$ cat src/rtl/piezo_note_detect.sv
// piezo_note_detect
// Recovers the period of an asynchronous square wave (piezo drive line or
// external tone input) in clocks. The locked period is reported as
// note_per = period - 1, which is the same encoding the tone generator uses,
// so a detected value can be fed straight back to reproduce the tone.
//
// Flow: sig_in -> synchronizer -> registered rising-edge detect (rise) ->
// period counter -> IDLE / MEASURE / LOCKED state machine.
// A lock needs a candidate period followed by MATCH_CNT consecutive periods
// within TOL clocks of it. Once locked, small deviations are tolerated
// without touching note_per, so the reported value does not jitter.
module piezo_note_detect #(
    parameter int CNT_W     = 15,
    parameter int SYNC_STG  = 2,
    parameter int TOL       = 4,
    parameter int MATCH_CNT = 2
) (
    input  logic             clk,
    input  logic             rst,
    input  logic             clr,
    input  logic             sig_in,
    output logic [CNT_W-1:0] note_per,
    output logic             valid,
    output logic             new_note,
    output logic             timeout
);

    // Width of the match counter; at least one bit even for MATCH_CNT = 1.
    localparam int MC_W = (MATCH_CNT < 2) ? 1 : $clog2(MATCH_CNT + 1);

    // Saturation value of the period counter; reaching it means no rise
    // arrived within the measurable range.
    localparam logic [CNT_W-1:0] CNT_MAX = {CNT_W{1'b1}};

    // Tolerance widened to the difference width so the compare never wraps.
    localparam logic [CNT_W:0]   TOL_V   = (CNT_W + 1)'(TOL);

    // Match count value that completes a lock on the next matching period.
    localparam logic [MC_W-1:0]  MC_LAST = MC_W'(MATCH_CNT - 1);

    typedef enum logic [1:0] {
        ST_IDLE    = 2'd0,
        ST_MEASURE = 2'd1,
        ST_LOCKED  = 2'd2
    } state_t;

    // Two periods count as equal when their unsigned distance is within TOL.
    // Both operands are zero-extended by one bit before subtracting so the
    // absolute difference is exact for every pair of CNT_W-bit values.
    function automatic logic within_tol(input logic [CNT_W-1:0] a,
                                        input logic [CNT_W-1:0] b);
        logic [CNT_W:0] ax;
        logic [CNT_W:0] bx;
        logic [CNT_W:0] diff;
        ax = {1'b0, a};
        bx = {1'b0, b};
        if (ax >= bx) begin
            diff = ax - bx;
        end else begin
            diff = bx - ax;
        end
        return (diff <= TOL_V);
    endfunction

    // Input conditioning
    logic [SYNC_STG-1:0] sync_r;
    logic                sync_last_r;
    logic                rise_r;

    // Period measurement and state
    logic [CNT_W-1:0]    cnt_r;
    logic [CNT_W-1:0]    cand_r;
    logic [MC_W-1:0]     mcnt_r;
    logic                have_cand_r;
    state_t              state_r;

    // Registered outputs
    logic [CNT_W-1:0]    note_per_r;
    logic                valid_r;
    logic                new_note_r;
    logic                timeout_r;

    // Decode helpers
    logic [CNT_W-1:0]    meas_s;
    logic                cnt_sat_s;
    logic                match_cand_s;
    logic                match_note_s;
    logic                timeout_evt_s;

    // Synchronize the asynchronous pin; cleared only by the hard reset.
    always_ff @(posedge clk or posedge rst) begin
        if (rst) begin
            sync_r <= '0;
        end else begin
            sync_r <= {sync_r[SYNC_STG-2:0], sig_in};
        end
    end

    // Registered rising-edge detect on the synchronized level.
    always_ff @(posedge clk or posedge rst) begin
        if (rst) begin
            sync_last_r <= 1'b0;
            rise_r      <= 1'b0;
        end else begin
            sync_last_r <= sync_r[SYNC_STG-1];
            rise_r      <= sync_r[SYNC_STG-1] & ~sync_last_r;
        end
    end

    // The counter value seen in a rise cycle is the period minus one.
    assign meas_s    = cnt_r;
    assign cnt_sat_s = (cnt_r == CNT_MAX);

    // Tolerance matches against the candidate and against the locked period.
    always_comb begin
        match_cand_s = 1'b0;
        match_note_s = 1'b0;
        if (rise_r) begin
            match_cand_s = within_tol(meas_s, cand_r);
            match_note_s = within_tol(meas_s, note_per_r);
        end else begin
            match_cand_s = 1'b0;
            match_note_s = 1'b0;
        end
    end

    // A timeout only fires while tracking a tone and a rise takes precedence.
    always_comb begin
        timeout_evt_s = 1'b0;
        if ((state_r != ST_IDLE) && !rise_r && cnt_sat_s) begin
            timeout_evt_s = 1'b1;
        end else begin
            timeout_evt_s = 1'b0;
        end
    end

    // Period counter: zeroed on rise/clear/timeout, saturating count otherwise.
    always_ff @(posedge clk or posedge rst) begin
        if (rst) begin
            cnt_r <= '0;
        end else if (clr || rise_r || timeout_evt_s) begin
            cnt_r <= '0;
        end else if ((state_r != ST_IDLE) && !cnt_sat_s) begin
            cnt_r <= cnt_r + CNT_W'(1);
        end else begin
            cnt_r <= cnt_r;
        end
    end

    // Lock state machine with registered status outputs.
    always_ff @(posedge clk or posedge rst) begin
        if (rst) begin
            state_r     <= ST_IDLE;
            cand_r      <= '0;
            mcnt_r      <= '0;
            have_cand_r <= 1'b0;
            note_per_r  <= '0;
            valid_r     <= 1'b0;
            new_note_r  <= 1'b0;
            timeout_r   <= 1'b0;
        end else if (clr) begin
            // Clear wins over everything except reset; note_per is kept.
            state_r     <= ST_IDLE;
            mcnt_r      <= '0;
            have_cand_r <= 1'b0;
            valid_r     <= 1'b0;
            new_note_r  <= 1'b0;
            timeout_r   <= 1'b0;
        end else begin
            new_note_r <= 1'b0;
            case (state_r)
                ST_IDLE: begin
                    if (rise_r) begin
                        // This rise only starts the first period.
                        state_r     <= ST_MEASURE;
                        timeout_r   <= 1'b0;
                        have_cand_r <= 1'b0;
                        mcnt_r      <= '0;
                    end else begin
                        state_r <= ST_IDLE;
                    end
                end
                ST_MEASURE: begin
                    if (rise_r) begin
                        if (!have_cand_r) begin
                            cand_r      <= meas_s;
                            have_cand_r <= 1'b1;
                            mcnt_r      <= '0;
                        end else if (match_cand_s) begin
                            if (mcnt_r == MC_LAST) begin
                                state_r    <= ST_LOCKED;
                                note_per_r <= meas_s;
                                valid_r    <= 1'b1;
                                new_note_r <= 1'b1;
                                mcnt_r     <= '0;
                            end else begin
                                mcnt_r <= mcnt_r + MC_W'(1);
                            end
                        end else begin
                            // Period changed: restart with this one as candidate.
                            cand_r <= meas_s;
                            mcnt_r <= '0;
                        end
                    end else if (cnt_sat_s) begin
                        state_r   <= ST_IDLE;
                        valid_r   <= 1'b0;
                        timeout_r <= 1'b1;
                    end else begin
                        state_r <= ST_MEASURE;
                    end
                end
                ST_LOCKED: begin
                    if (rise_r) begin
                        if (!match_note_s) begin
                            // Tone changed: drop valid, keep the old note_per.
                            state_r     <= ST_MEASURE;
                            cand_r      <= meas_s;
                            have_cand_r <= 1'b1;
                            mcnt_r      <= '0;
                            valid_r     <= 1'b0;
                        end else begin
                            state_r <= ST_LOCKED;
                        end
                    end else if (cnt_sat_s) begin
                        state_r   <= ST_IDLE;
                        valid_r   <= 1'b0;
                        timeout_r <= 1'b1;
                    end else begin
                        state_r <= ST_LOCKED;
                    end
                end
                default: begin
                    state_r     <= ST_IDLE;
                    valid_r     <= 1'b0;
                    have_cand_r <= 1'b0;
                    mcnt_r      <= '0;
                end
            endcase
        end
    end

    assign note_per = note_per_r;
    assign valid    = valid_r;
    assign new_note = new_note_r;
    assign timeout  = timeout_r;

endmodule
$ cat config.mk
export PLATFORM = ihp-sg13g2
export DESIGN_NAME = piezo_note_detect
export DESIGN_NICKNAME = d
export VERILOG_FILES = /design/src/rtl/piezo_note_detect.sv
export SDC_FILE = /design/constraint.sdc
export NUM_CORES = 1
export LEC_CHECK = 0
export ABC_AREA = 1
export BUFFER_PORTS_ARGS = -buffer_cell sg13g2_buf_2
export CAP_MARGIN = 10
export CORE_ASPECT_RATIO = 0.6
export CORE_MARGIN = 24
export CORE_UTILIZATION = 60
export CTS_CLUSTER_SIZE = 5
export DETAILED_ROUTE_END_ITERATION = 7
export PLACE_DENSITY = 0.79
export SYNTH_ARGS = -nofsm -noshare
export SYNTH_HDL_FRONTEND = slang
export SYNTH_SLANG_ARGS = --single-unit
$ cat constraint.sdc
create_clock -name clk -period 3.6 [get_ports clk]
set_clock_uncertainty 0.1 [all_clocks]
set_input_delay 0.18 -clock clk [delete_from_list [all_inputs] [get_ports clk]]
set_output_delay 0.18 -clock clk [all_outputs]
set_load 0.02 [all_outputs]
After elaboration in Yosys (flattened, before gate mapping)

Index checks and enable logic that the tools add are counted.

Bits in registers: 57
Input port bits: 4
Output and inout port bits: 18

Add/subtract/negate cells: 6
$lt $le $gt $ge: 4
Eq/ne operators: 19
Mux-type cells: 60
Bitwise logic cells: 3
Reduce and logical (&&, ||, !) cells: 19

Operators by type and width:

| cell                                                 | number |
|---|---|
| two-way mux 15 bit                                   | 7 |
| two-way mux 16 bit                                   | 4 |
| subtractor 15 x 15 -> 16 bit                         | 4 |
| <= comparator 16 x 3 -> 1 bit, second input constant | 2 |
| two-way mux 2 bit                                    | 16 |
| greater-or-equal comparator 15 bit                   | 2 |
| case mux 15 bit (2 select lines)                     | 1 |
| two-way mux 1 bit                                    | 27 |
| != test 3 bit, second input constant                 | 6 |
| != test 4 bit, second input constant                 | 4 |
| adder 15 x 1 -> 15 bit, second input constant        | 1 |
| equality test 15 bit, second input constant          | 1 |
| case mux 2 bit (3 select lines)                      | 2 |
| AND reduction 6 bit                                  | 2 |
| != test 2 bit, second input constant                 | 4 |
| AND reduction 4 bit                                  | 2 |
| case mux 1 bit (3 select lines)                      | 2 |
| nonzero test 2 bit                                   | 3 |
| AND reduction 5 bit                                  | 1 |
| equality test 2 x 1 -> 1 bit, second input constant  | 2 |
| logical AND 1 bit                                    | 3 |
| != test 3 x 1 -> 1 bit, second input constant        | 1 |
| AND reduction 3 bit                                  | 1 |
| nonzero test 3 bit                                   | 1 |
| 9 further kinds                                      | 12 |

Logic depth before layout (Yosys ltp)

Gate-level depths: netlist of the first run.

Depth in word-level cells: 10
Depth in mapped cells: 31
Depth with buffers taken out: 28

Least setup slack after synthesis of the first run

No wires, ideal clock.

Path type: reg2reg
Start: register note_per_r[2], in the netlist note_per[2]
End: register cand_r[4]
Data arrival time: 2,084 ps
Data required time: 3,379 ps
Slack: 1,295 ps
Stages on the path, launching flop included: 28
Buffers on the path: 3
Period minus slack after synthesis: 2,305 ps
Cell sequence: dfrbpq_1 > xnor2_1 > nand2_2 > nor2_2 > nand2_1 > nand2_2 > nand2_2 > nand2_2 > nand2_1 > nand2_2 > nand2_2 > nand2_2 > nand2_2 > buf_8 > o21ai_1 > nand2_2 > nand2b_1 > nand2_1 > nor2_1 > nand2_1 > nor2_2 > nand2_2 > o21ai_1 > buf_4 > nor2_2 > buf_8 > nor2_2 > nor2_1

Longest elaborated chain between the ends: 7

RTL lines:

| item                                                       | line | RTL |
|---|---|---|
| start: declaration                                         | 78   | `logic [CNT_W-1:0] note_per_r;` |
| start signal: assignment                                   | 192  | `note_per_r <= meas_s;` |
| subtractor 15 x 15 -> 16 bit, or another cell as far along | 60   | `diff = bx - ax;` |
| two-way mux 16 bit (*)                                     | 57   | `if (ax >= bx) begin` |
| two-way mux 16 bit (*)                                     | 118  | `if (rise_r) begin` |
| <= comparator 16 x 3 -> 1 bit (*)                          | 62   | `return (diff <= TOL_V);` |
| two-way mux 1 bit (*)                                      | 118  |  |
| != test 2 bit (no source line) (*)                         | n/a  |  |
| AND reduction 6 bit (no source line) (*)                   | n/a  |  |
| end signal: assignment                                     | 186  | `cand_r <= meas_s;` |
| end signal: assignment                                     | 201  | `cand_r <= meas_s;` |
| end signal: assignment                                     | 217  | `cand_r <= meas_s;` |
| end: declaration                                           | 72   | `logic [CNT_W-1:0] cand_r;` |

Every way passes the cells marked *; elsewhere a longest branch is shown, timed or not. The select of a mux whose other input is x is not followed.
A chain may end at the register's enable or synchronous reset.

Final worst setup path of the first run

Start: register cnt_r[2]
End: register cand_r[3]

Longest elaborated chain between the ends: 7

RTL lines:

| item                                                            | line | RTL |
|---|---|---|
| start: declaration                                              | 71   | `logic [CNT_W-1:0] cnt_r;` |
| start signal: assignment                                        | 144  | `cnt_r <= cnt_r + CNT_W'(1);` |
| start signal: assignment                                        | 146  | `cnt_r <= cnt_r;` |
| subtractor 15 x 15 -> 16 bit, or another cell as far along      | 60   |  |
| two-way mux 16 bit                                              | 57   |  |
| two-way mux 16 bit                                              | 118  |  |
| <= comparator 16 x 3 -> 1 bit                                   | 62   |  |
| two-way mux 1 bit                                               | 118  |  |
| != test 3 bit (no source line) or != test 2 bit (tied branches) | n/a  |  |
| AND reduction 6 bit (no source line) (*)                        | n/a  |  |

Marks and branches as above.

==> metrics.txt, run 1 <==
status=complete, but fails checks; failing checks=max-fanout violations; Die Height=146 µm; fillers=810; Buffers & Inverters on Critical Path=3; Lkg Pwr=0.373 µW; NetSw=709 µW; vias=5603; Antenna Violating Nets Remaining=0; DRT iter0 DRCs=377; Sum Neg Setup Slack=0 ns; synthesized area=9510 µm²; TritonCTS clock tree=done; first-pass GRT wire length=34.2 mm; fin crit share=89.9%; slew margin rel.=86.6%; Crit Path Max Fanout=8; Yosys reg bits=57; drc violations=0; Slew @ Worst Pin=0.336 ns; WS Path Type=reg2reg; Finished Layout Cells=914; share of cells above drive strength 1=12.3%; htree depth=4; Die W=211 µm; crit path capture type=register; origin of the critical flop-to-flop path=cnt_r[2]; clk slew on worst S/H paths=0.03 ns; Comb power frac=25.5%; area leader, netlist=dfrbpq_1; Setup crit start kind=register; switching share of power=27.8%; RSZ-0062 raised after global routing=false; Detailed Routing Iterations Pass 1=6; final setup fails=0; IO Pins=22; # resized after CTS=0; # Post-CTS Setup Buffers=0; Clock Path Buffers=2; GPL Wtd Cong=0.542; largest net degree at the start of global routing=17; number of global-route vias before repair=5593; R2R setup slack=0.36 ns; Max-Cap Viols=0; Post-synth top cells=219 x nand2_1, 124 x nor2_1, 106 x inv_1; Multi-input gate area=5690 µm²; crit-path most repeated cell=nand2_2; fmax=309 MHz; Primary FF master, synth=dfrbpq_1; vias per cell=6.13; pins over their fanout limit=1; Mapped Avg Cell Area=11.0 µm²; dpl hpwl=17.4 mm; Worst R2R End=cand_r[3]; count of final hold-check violations=0; VDD IR max=3.94 mV; TritonCTS Buffers=17; Slowest cell on crit path=dfrbpq_1; yosys warns=1; R2R depth=26; DP Cell Count=889; count leader, synth=nand2_1; grt total ovfl=0; initial core utilization=62.0%; share of the synthesized area in the top cell type=29.4%; HP Class=in2async; CP required=3.67 ns; hold_buf cts=1; Pint=1840 µW; Tot GR Track Use=9.35%; number of port buffers=21; Reg area=2790 µm²; Die Area=30600 µm²; clock sinks=57; total core area=15300 µm²; area grow syn2layout=8.74%; critical path arrival=3.30 ns; Crit path max-delay family=simple AND/OR/NAND/NOR gates; Final min period=3.24 ns; routed len/inst=23.1 µm; Clk pwr share=36.0%; num rows=25; pwr/cell area=246 nW/µm²; # Taps=0; sequential fraction of design power=38.4%; top area cells in the synthesized netlist=dfrbpq_1 29%, nand2_1 17%, nor2_1 9.5%, inv_1 6.1%, o21ai_1 5.1%; diodes inserted=0; CP peak stage delay=0.27 ns; sequential fraction of the synthesis area=29.4%; syn nets=869; Slew Limit Fails=0; CTS Root Cell=buf_8; clock latency on the worst-skew pair=0.29 ns; Nets=913; WL final=21.1 mm; initial antenna violation count=0; synthesized instance count=865; count of different cell masters after synthesis=31
area by class of cell:
class | instances | share of cell area (%)
timing repair buffer | 47 | 3.75
multi-input combinational | 667 | 55.0
clock inverter | 7 | 0.368
sequential | 57 | 27.0
clock buffer | 17 | 7.24
inverter | 119 | 6.63
stage by stage:
stage | worst slack [ns] | cell area (µm²) | total power, µW | hold WS, ns | utilization, %
2_1_floorplan | 1.30 | 9510 | 1480 | 0.0836 | -
3_3_place_gp | 0.542 | 9540 | 1590 | 0.0927 | 62.2
3_5_place_dp | 0.445 | 9540 | 1620 | 0.0884 | 62.2
4_1_cts | 0.432 | 10300 | 2540 | 0.0641 | 67.5
5_1_grt | 0.0970 | 10300 | 2670 | 0.0709 | 67.5
6_report | 0.363 | 10300 | 2550 | 0.0819 | 67.5
layer usage:
| layer | share of wire (%) | wire [µm] | up-vias | track usage, % |
|---|---|---|---|---|
| Metal1 | - | - | 2856 | - |
| Metal4 | 3.9 | 830 | 9 | 0 |
| Metal2 | 43 | 9130 | 2540 | 19.5 |
| Metal5 | 0.30 | 63 | - | 0 |
| Metal3 | 53 | 11100 | 198 | 18.0 |
kinds of logic (layout without fill, tap and decap cells):
| kind of cell | Yosys count | count (layout) | synth area share [%] |
|---|---|---|---|
| AOI/OAI and AO/OA | 102 | 102 | 10.1 |
| DFF | 57 | 57 | 29.4 |
| and+or+nand+nor | 554 | 554 | 48.0 |
| muxes | 1 | 1 | 0.191 |
| buffers and inverters | 141 | 190 | 10.8 |
| xor gates and xnor gates | 10 | 10 | 1.53 |
worst max path at each step:
stage,start,to,slack [ns],cells past startpoint
3_5_place_dp,cnt_r[2],cand_r[3],0.44,26
3_3_place_gp,cnt_r[5],cand_r[2],0.54,26
2_1_floorplan,note_per[2],cand_r[4],1.30,27
5_1_grt,cnt_r[5],cand_r[3],0.1,27
4_1_cts,cnt_r[2],cand_r[3],0.43,26
6_report,cnt_r[2],cand_r[3],0.36,26
worst reg2reg max path: stages, from the launching register on:
cell and delay [ns]:
dfrbpq_1 0.27, xnor2_1 0.23, nand2_2 0.13, nor2_2 0.09, nand2_1 0.07, nand2_2 0.06
nand2_2 0.05, nand2_2 0.04, nand2_1 0.06, nand2_2 0.04, nand2_2 0.05, nand2_2 0.09
nand2_2 0.11, buf_1 0.17, nand2_1 0.06, nand2_1 0.07, a21oi_1 0.16, nand2_1 0.08
nor2_1 0.10, nand3_1 0.16, nor2_2 0.11, nand2_2 0.06, o21ai_1 0.16, buf_1 0.21
buf_1 0.21, nor3_1 0.08, nor2_1 0.07
state kept, by name (all words and copies together), names as in the netlist:
| name | cells |
|---|---|
| note_per | 15 |
| sync_last_r | 1 |
| mcnt_r | 2 |
| rise_r | 1 |
| valid | 1 |
| timeout | 1 |
| state_r | 2 |
| new_note | 1 |
| cnt_r | 15 |
| sync_r | 2 |
| cand_r | 15 |
| have_cand_r | 1 |
power groups by stage:
| stage | clock, µW | combinational [µW] | sequential (µW) |
|---|---|---|---|
| after global routing | 956 | 728 | 985 |
| after global placement | 0 | 610 | 983 |
| after floorplan | 0 | 501 | 976 |
| final | 917 | 651 | 979 |
| after detailed placement | 0 | 631 | 985 |
| after CTS | 925 | 636 | 979 |
cells in the final DEF, fill, tap and decap left out, types with 9 or more instances in the layout:
cell      netlist  routed
nand2_1       219     219
nor2_1        124     124
inv_1         106     113
dfrbpq_1       57      57
o21ai_1        53      53
nand3_1        46      46
nor3_1         42      42
a21oi_1        40      40
nand2_2        33      33
nand2b_1       29      29
buf_1           6      25
nor2_2         22      22
buf_2           4      21
buf_16          0      16
nor2b_1        12      12
xnor2_1        10      10
inv_2           9       9
Power figures use the tool's default switching activity.
==> run 2: changes to the inputs <==
--- a/config.mk
+++ b/config.mk
@@ -14,6 +14,7 @@
 export CTS_CLUSTER_SIZE = 5
 export DETAILED_ROUTE_END_ITERATION = 7
 export PLACE_DENSITY = 0.79
+export SLEW_MARGIN = 30
 export SYNTH_ARGS = -nofsm -noshare
 export SYNTH_HDL_FRONTEND = slang
 export SYNTH_SLANG_ARGS = --single-unit
==> constraint.sdc (replaced) <==
create_clock -name clk -period 3.55 [get_ports clk]
set_clock_uncertainty 0.1 [all_clocks]
set_input_delay 0.1775 -clock clk [delete_from_list [all_inputs] [get_ports clk]]
set_output_delay 0.1775 -clock clk [all_outputs]
set_load 0.02 [all_outputs]
==> metrics.txt, run 2 (same netlist as run 1, synthesis figures left out) <==
crit path capture type=register; fillers=832 (+2.7%); HP Class=in2async; number of global-route vias before repair=5656 (+1.1%); status=complete, but fails checks; Sum Neg Setup Slack=0 ns (unchanged); count of final hold-check violations=0 (unchanged); first-pass GRT wire length=35.1 mm (+2.8%); initial core utilization=62.0% (unchanged); pwr/cell area=251 nW/µm² (+2.1%); Max-Cap Viols=0 (unchanged); num rows=25 (unchanged); Tot GR Track Use=9.71% (+0.35 points); Clock Path Buffers=2 (unchanged); WL final=22.2 mm (+4.9%); vias=5627 (+0.43%); Setup crit start kind=register; share of cells above drive strength 1=12.7% (+0.42 points); fin crit share=93.0% (+3.0 points); dpl hpwl=18.3 mm (+5.5%); post-layout util=67.6% (+0.12 points); Nets=914 (+0.11%); hold_ws=0.0747 ns (-0.00720 ns); TritonCTS Buffers=17 (unchanged); CP required=3.62 ns (-0.05 ns); leading cell type in the layout, fill and taps excluded=nand2_1; WS Path Type=reg2reg; most frequent cells in the layout=219 x nand2_1, 124 x nor2_1, 113 x inv_1; fmax=303 MHz (-1.9%); Die W=211 µm (unchanged); Antenna Violating Nets Remaining=0 (unchanged); initial antenna violation count=0 (unchanged); CTS Root Cell=buf_8; diodes inserted=0 (unchanged); area grow syn2layout=8.93%; origin of the critical flop-to-flop path=cnt_r[4]; worst setup path endpoint=cand_r[3]; R2R setup slack=0.25 ns (-0.11 ns); DRT iter0 DRCs=372 (-1.3%); critical path arrival=3.37 ns (+0.07 ns); clk slew on worst S/H paths=0.03 ns (about the same); GPL Wtd Cong=0.559 (+3.2%); TritonCTS clock tree=done; routed len/inst=24.2 µm (+4.8%); # Taps=0 (unchanged); vias per cell=6.15 (+0.32%); IO Pins=22 (unchanged); clock sinks=57 (unchanged); total core area=15300 µm² (unchanged); largest net degree at the start of global routing=17 (unchanged); failing checks=max-fanout violations; Slew @ Worst Pin=0.332 ns (-0.00388 ns); Detailed Routing Iterations Pass 1=4 (-2); Worst R2R End=cand_r[3]; slew margin rel.=86.7% (+0.15 points); pins over their fanout limit=1 (unchanged); Design Power=2610 µW (+2.3%); number of port buffers=21 (unchanged); Final min period=3.30 ns (+0.0629 ns); drc violations=0 (unchanged); Lkg Pwr=0.365 µW (-2.0%); Crit Path Max Fanout=8 (unchanged); RSZ-0062 raised after global routing=false; Slew Limit Fails=0 (unchanged); htree depth=4 (unchanged); Worst Setup SP=cnt_r[4]; final setup fails=0 (unchanged); Die Height=146 µm (unchanged); Die Area=30600 µm² (unchanged); VDD IR max=3.41 mV (-13%); grt total ovfl=0 (unchanged); R2R depth=27 (+3.8%); clock latency on the worst-skew pair=0.29 ns (about the same)
==> run 2: per-layer routing <==
layer	wire [µm]	track usage [%]
Metal5	166	0.0225
Metal4	793	0.0428
Metal3	12000	19.3
Metal2	9220	19.3
==> run 2: worst min path at each step <==
stage | to | slack [ns] | cells past startpoint
floorplan | sync_r[1] | 0.08 | 0
global placement | sync_r[1] | 0.09 | 0
detailed placement | sync_r[1] | 0.09 | 0
CTS | mcnt_r[1] | 0.05 | 4
global route | sync_r[1] | 0.08 | 2
finish | sync_r[1] | 0.07 | 2
==> run 2: stage by stage <==
step                      worst slack (ns)  cell area, µm²  instances
after floorplan                       1.25            9510        865
after global placement               0.371            9540        889
after detailed placement             0.336            9540        889
after CTS                            0.320           10300        914
after global routing                0.0195           10400        915
final                                0.250           10400        915
==> run 2: power breakdown <==
group | internal, µW | switching (µW) | total, µW
Combinational | 232 | 443 | 675
Sequential | 954 | 42.6 | 997
Clock | 679 | 255 | 934
Total | 1860 | 740 | 2610
==> run 2: critical path, stage by stage, from the launching register on <==
cell,delay [ns]
dfrbpq_1,0.28
inv_4,0.08
nand2_1,0.11
nand2_2,0.12
nor2_1,0.14
a21oi_2,0.11
nand2_2,0.07
nand2_2,0.05
nand2_2,0.04
nand2_1,0.07
nand2_2,0.05
nand2_2,0.04
nand2_2,0.10
nand2_2,0.14
buf_2,0.16
nand2_1,0.06
nand3_1,0.22
nand3_1,0.10
nand2_1,0.06
nand2_1,0.07
nand2_1,0.08
nor2_2,0.11
nand2_2,0.07
o21ai_1,0.18
buf_2,0.18
buf_1,0.22
nor3_1,0.09
nor2_1,0.07
==> run 2: what timing repair did <==
action / CTS / global route
setup buffers: 0 / 1
hold buffers: 1 / 0
setup endpoints to repair: 0 / 8
hold endpoints to repair: 1 / 0
gates resized for setup: 0 / 2
==> run 2: layout make-up <==
class / count / area, µm² / area share [%]
Multi-Input combinational cell: 667 / 5700 / 55.0
Clock buffer: 17 / 749 / 7.23
Sequential cell: 57 / 2790 / 26.9
Clock inverter: 7 / 38.1 / 0.368
Timing Repair Buffer: 48 / 401 / 3.87
Inverter: 119 / 686 / 6.62
==> run 3: changes to the inputs <==
==> constraint.sdc (replaced) <==
create_clock -name clk -period 3.55 [get_ports clk]
set_clock_uncertainty 0.1 [all_clocks]
set_input_delay 0.71 -clock clk [delete_from_list [all_inputs] [get_ports clk]]
set_output_delay 0.71 -clock clk [all_outputs]
set_load 0.02 [all_outputs]
==> metrics.txt, run 3 (same netlist as run 1, synthesis figures left out) <==
status=complete, but fails checks; failing checks=max-fanout violations; diodes inserted=0 (unchanged); # Taps=0 (unchanged); leading cell type in the layout, fill and taps excluded=nand2_1; total core area=15300 µm² (unchanged); CP required=3.62 ns (about the same); Pint=1860 µW (about the same); Die W=211 µm (unchanged); htree depth=4 (unchanged); Slew @ Worst Pin=0.340 ns (+0.00755 ns); Die Area=30600 µm² (unchanged); initial antenna violation count=0 (unchanged); fillers=833 (+0.12%); Die Height=146 µm (unchanged); clock sinks=57 (unchanged); DP Cell Count=889 (unchanged); vias=5620 (-0.12%); routing usage on Metal3=19.3% (unchanged); switching share of power=28.5% (+0.043 points); Tot GR Track Use=9.71% (unchanged); GPL Wtd Cong=0.559 (unchanged); post-layout util=67.5% (-0.11 points); dpl hpwl=18.3 mm (unchanged); Final min period=3.30 ns (-0.00451 ns); Slew Limit Fails=0 (unchanged); Crit Path Max Fanout=8 (unchanged); first-pass GRT wire length=35.1 mm (unchanged); VDD IR max=3.41 mV (-0.16%); RSZ-0062 raised after global routing=false; drc violations=0 (unchanged); Lkg Pwr=0.366 µW (+0.22%); number of port buffers=21 (unchanged); Clk pwr share=35.8% (about the same); WL final=22.3 mm (+0.41%); num rows=25 (unchanged); fin crit share=92.8% (-0.13 points); pwr/cell area=252 nW/µm² (+0.19%); DRT iter0 DRCs=361 (-3.0%); Metal4 Usage GRT=0.0428% (unchanged); slew margin rel.=86.4% (-0.30 points); Max-Cap Viols=0 (unchanged); Clock Path Buffers=2 (unchanged); sequential fraction of design power=38.2% (about the same); IO Pins=22 (unchanged); Setup crit start kind=register; gr busiest metal=Metal3; Multi-input gate area=5700 µm² (unchanged); Detailed Routing Iterations Pass 1=5 (+1); Nets=913 (-0.11%); TritonCTS clock tree=done; Sum Neg Setup Slack=0 ns (unchanged); CTS Root Cell=buf_8; HP Class=reg2reg; clock latency on the worst-skew pair=0.30 ns (about the same); number of global-route vias before repair=5656 (unchanged); crit path capture type=register; share of cells above drive strength 1=12.7% (+0.014 points); count of final hold-check violations=0 (unchanged); pins over their fanout limit=1 (unchanged); Antenna Violating Nets Remaining=0 (unchanged); Comb power frac=26.0% (about the same); vias per cell=6.15 (about the same); NetSw=741 µW (+0.18%); area grow syn2layout=8.75%; final setup fails=0 (unchanged); routed len/inst=24.4 µm (+0.52%); grt total ovfl=0 (unchanged); critical path arrival=3.36 ns (about the same); most frequent cells in the layout=219 x nand2_1, 124 x nor2_1, 113 x inv_1; Reg area=2790 µm² (unchanged); WS Path Type=reg2reg; Metal2 Usage GRT=19.3% (unchanged); clk slew on worst S/H paths=0.03 ns (about the same); largest net degree at the start of global routing=17 (unchanged); Finished Layout Cells=914 (-0.11%); initial core utilization=62.0% (unchanged); TritonCTS Buffers=17 (unchanged); fmax=303 MHz (+0.14%)
-- run 3: area by class of cell --
type / instances / area share (%)
Clock inverter: 7 / 0.368
Sequential cell: 57 / 27.0
Clock buffer: 17 / 7.24
Inverter: 119 / 6.63
Timing Repair Buffer: 47 / 3.72
Multi-Input combinational cell: 667 / 55.1
-- run 3: repair_timing --
| action | in CTS | in global routing |
|---|---|---|
| setup buffers | 0 | 1 |
| hold buffers | 0 | 0 |
| endpoints found under the setup margin | 0 | 8 |
| gates resized for setup | 0 | 2 |
-- run 3: final timing paths --
kind / start / to / slack, ns / depth (start not counted)
max: cnt_r[4] / cand_r[3] / 0.25 / 27
min: sync_r[0] / sync_r[1] / 0.1 / 0
max reg2reg: cnt_r[4] / cand_r[3] / 0.25 / 27
min reg2reg: sync_r[0] / sync_r[1] / 0.1 / 0
max in group asynchronous: rst / note_per[14] / 1.95 / 5
min in group asynchronous: rst / sync_r[1] / 0.61 / 2
-- run 3: metrics by stage --
stage,power [µW],hold WS (ns),instance area (µm²),setup slack [ns]
2_1_floorplan,1500,0.0836,9510,1.25
3_3_place_gp,1630,0.0920,9540,0.371
5_1_grt,2720,0.0998,10300,0.0195
6_report,2610,0.0954,10300,0.254
4_1_cts,2590,0.0991,10300,0.320
3_5_place_dp,1650,0.0871,9540,0.336
-- run 3: power groups by stage --
| stage | clock network, µW | registers [µW] | logic [µW] |
|---|---|---|---|
| global placement | 0 | 1000 | 628 |
| detailed placement | 0 | 1000 | 646 |
| CTS | 941 | 996 | 651 |
| global route | 971 | 1000 | 744 |
| finish | 933 | 997 | 677 |
| floorplan | 0 | 990 | 508 |
-- run 3: critical path, cell delays in order, from the launching register on --
cell	delay [ns]
dfrbpq_1	0.28
inv_4	0.08
nand2_1	0.11
nand2_2	0.12
nor2_1	0.14
a21oi_2	0.11
nand2_2	0.07
nand2_2	0.05
nand2_2	0.04
nand2_1	0.07
nand2_2	0.05
nand2_2	0.04
nand2_2	0.10
nand2_2	0.14
buf_2	0.16
nand2_1	0.06
nand3_1	0.22
nand3_1	0.10
nand2_1	0.06
nand2_1	0.07
nand2_1	0.08
nor2_2	0.12
nand2_2	0.07
o21ai_1	0.18
buf_2	0.18
buf_1	0.22
nor3_1	0.09
nor2_1	0.07
-- run 3: routing by layer --
layer	vias up	wire length, µm	part of all wire, %
Metal4	15	718	3.2
Metal5	-	107	0.48
Metal1	2844	-	-
Metal2	2531	9380	42
Metal3	230	12100	54
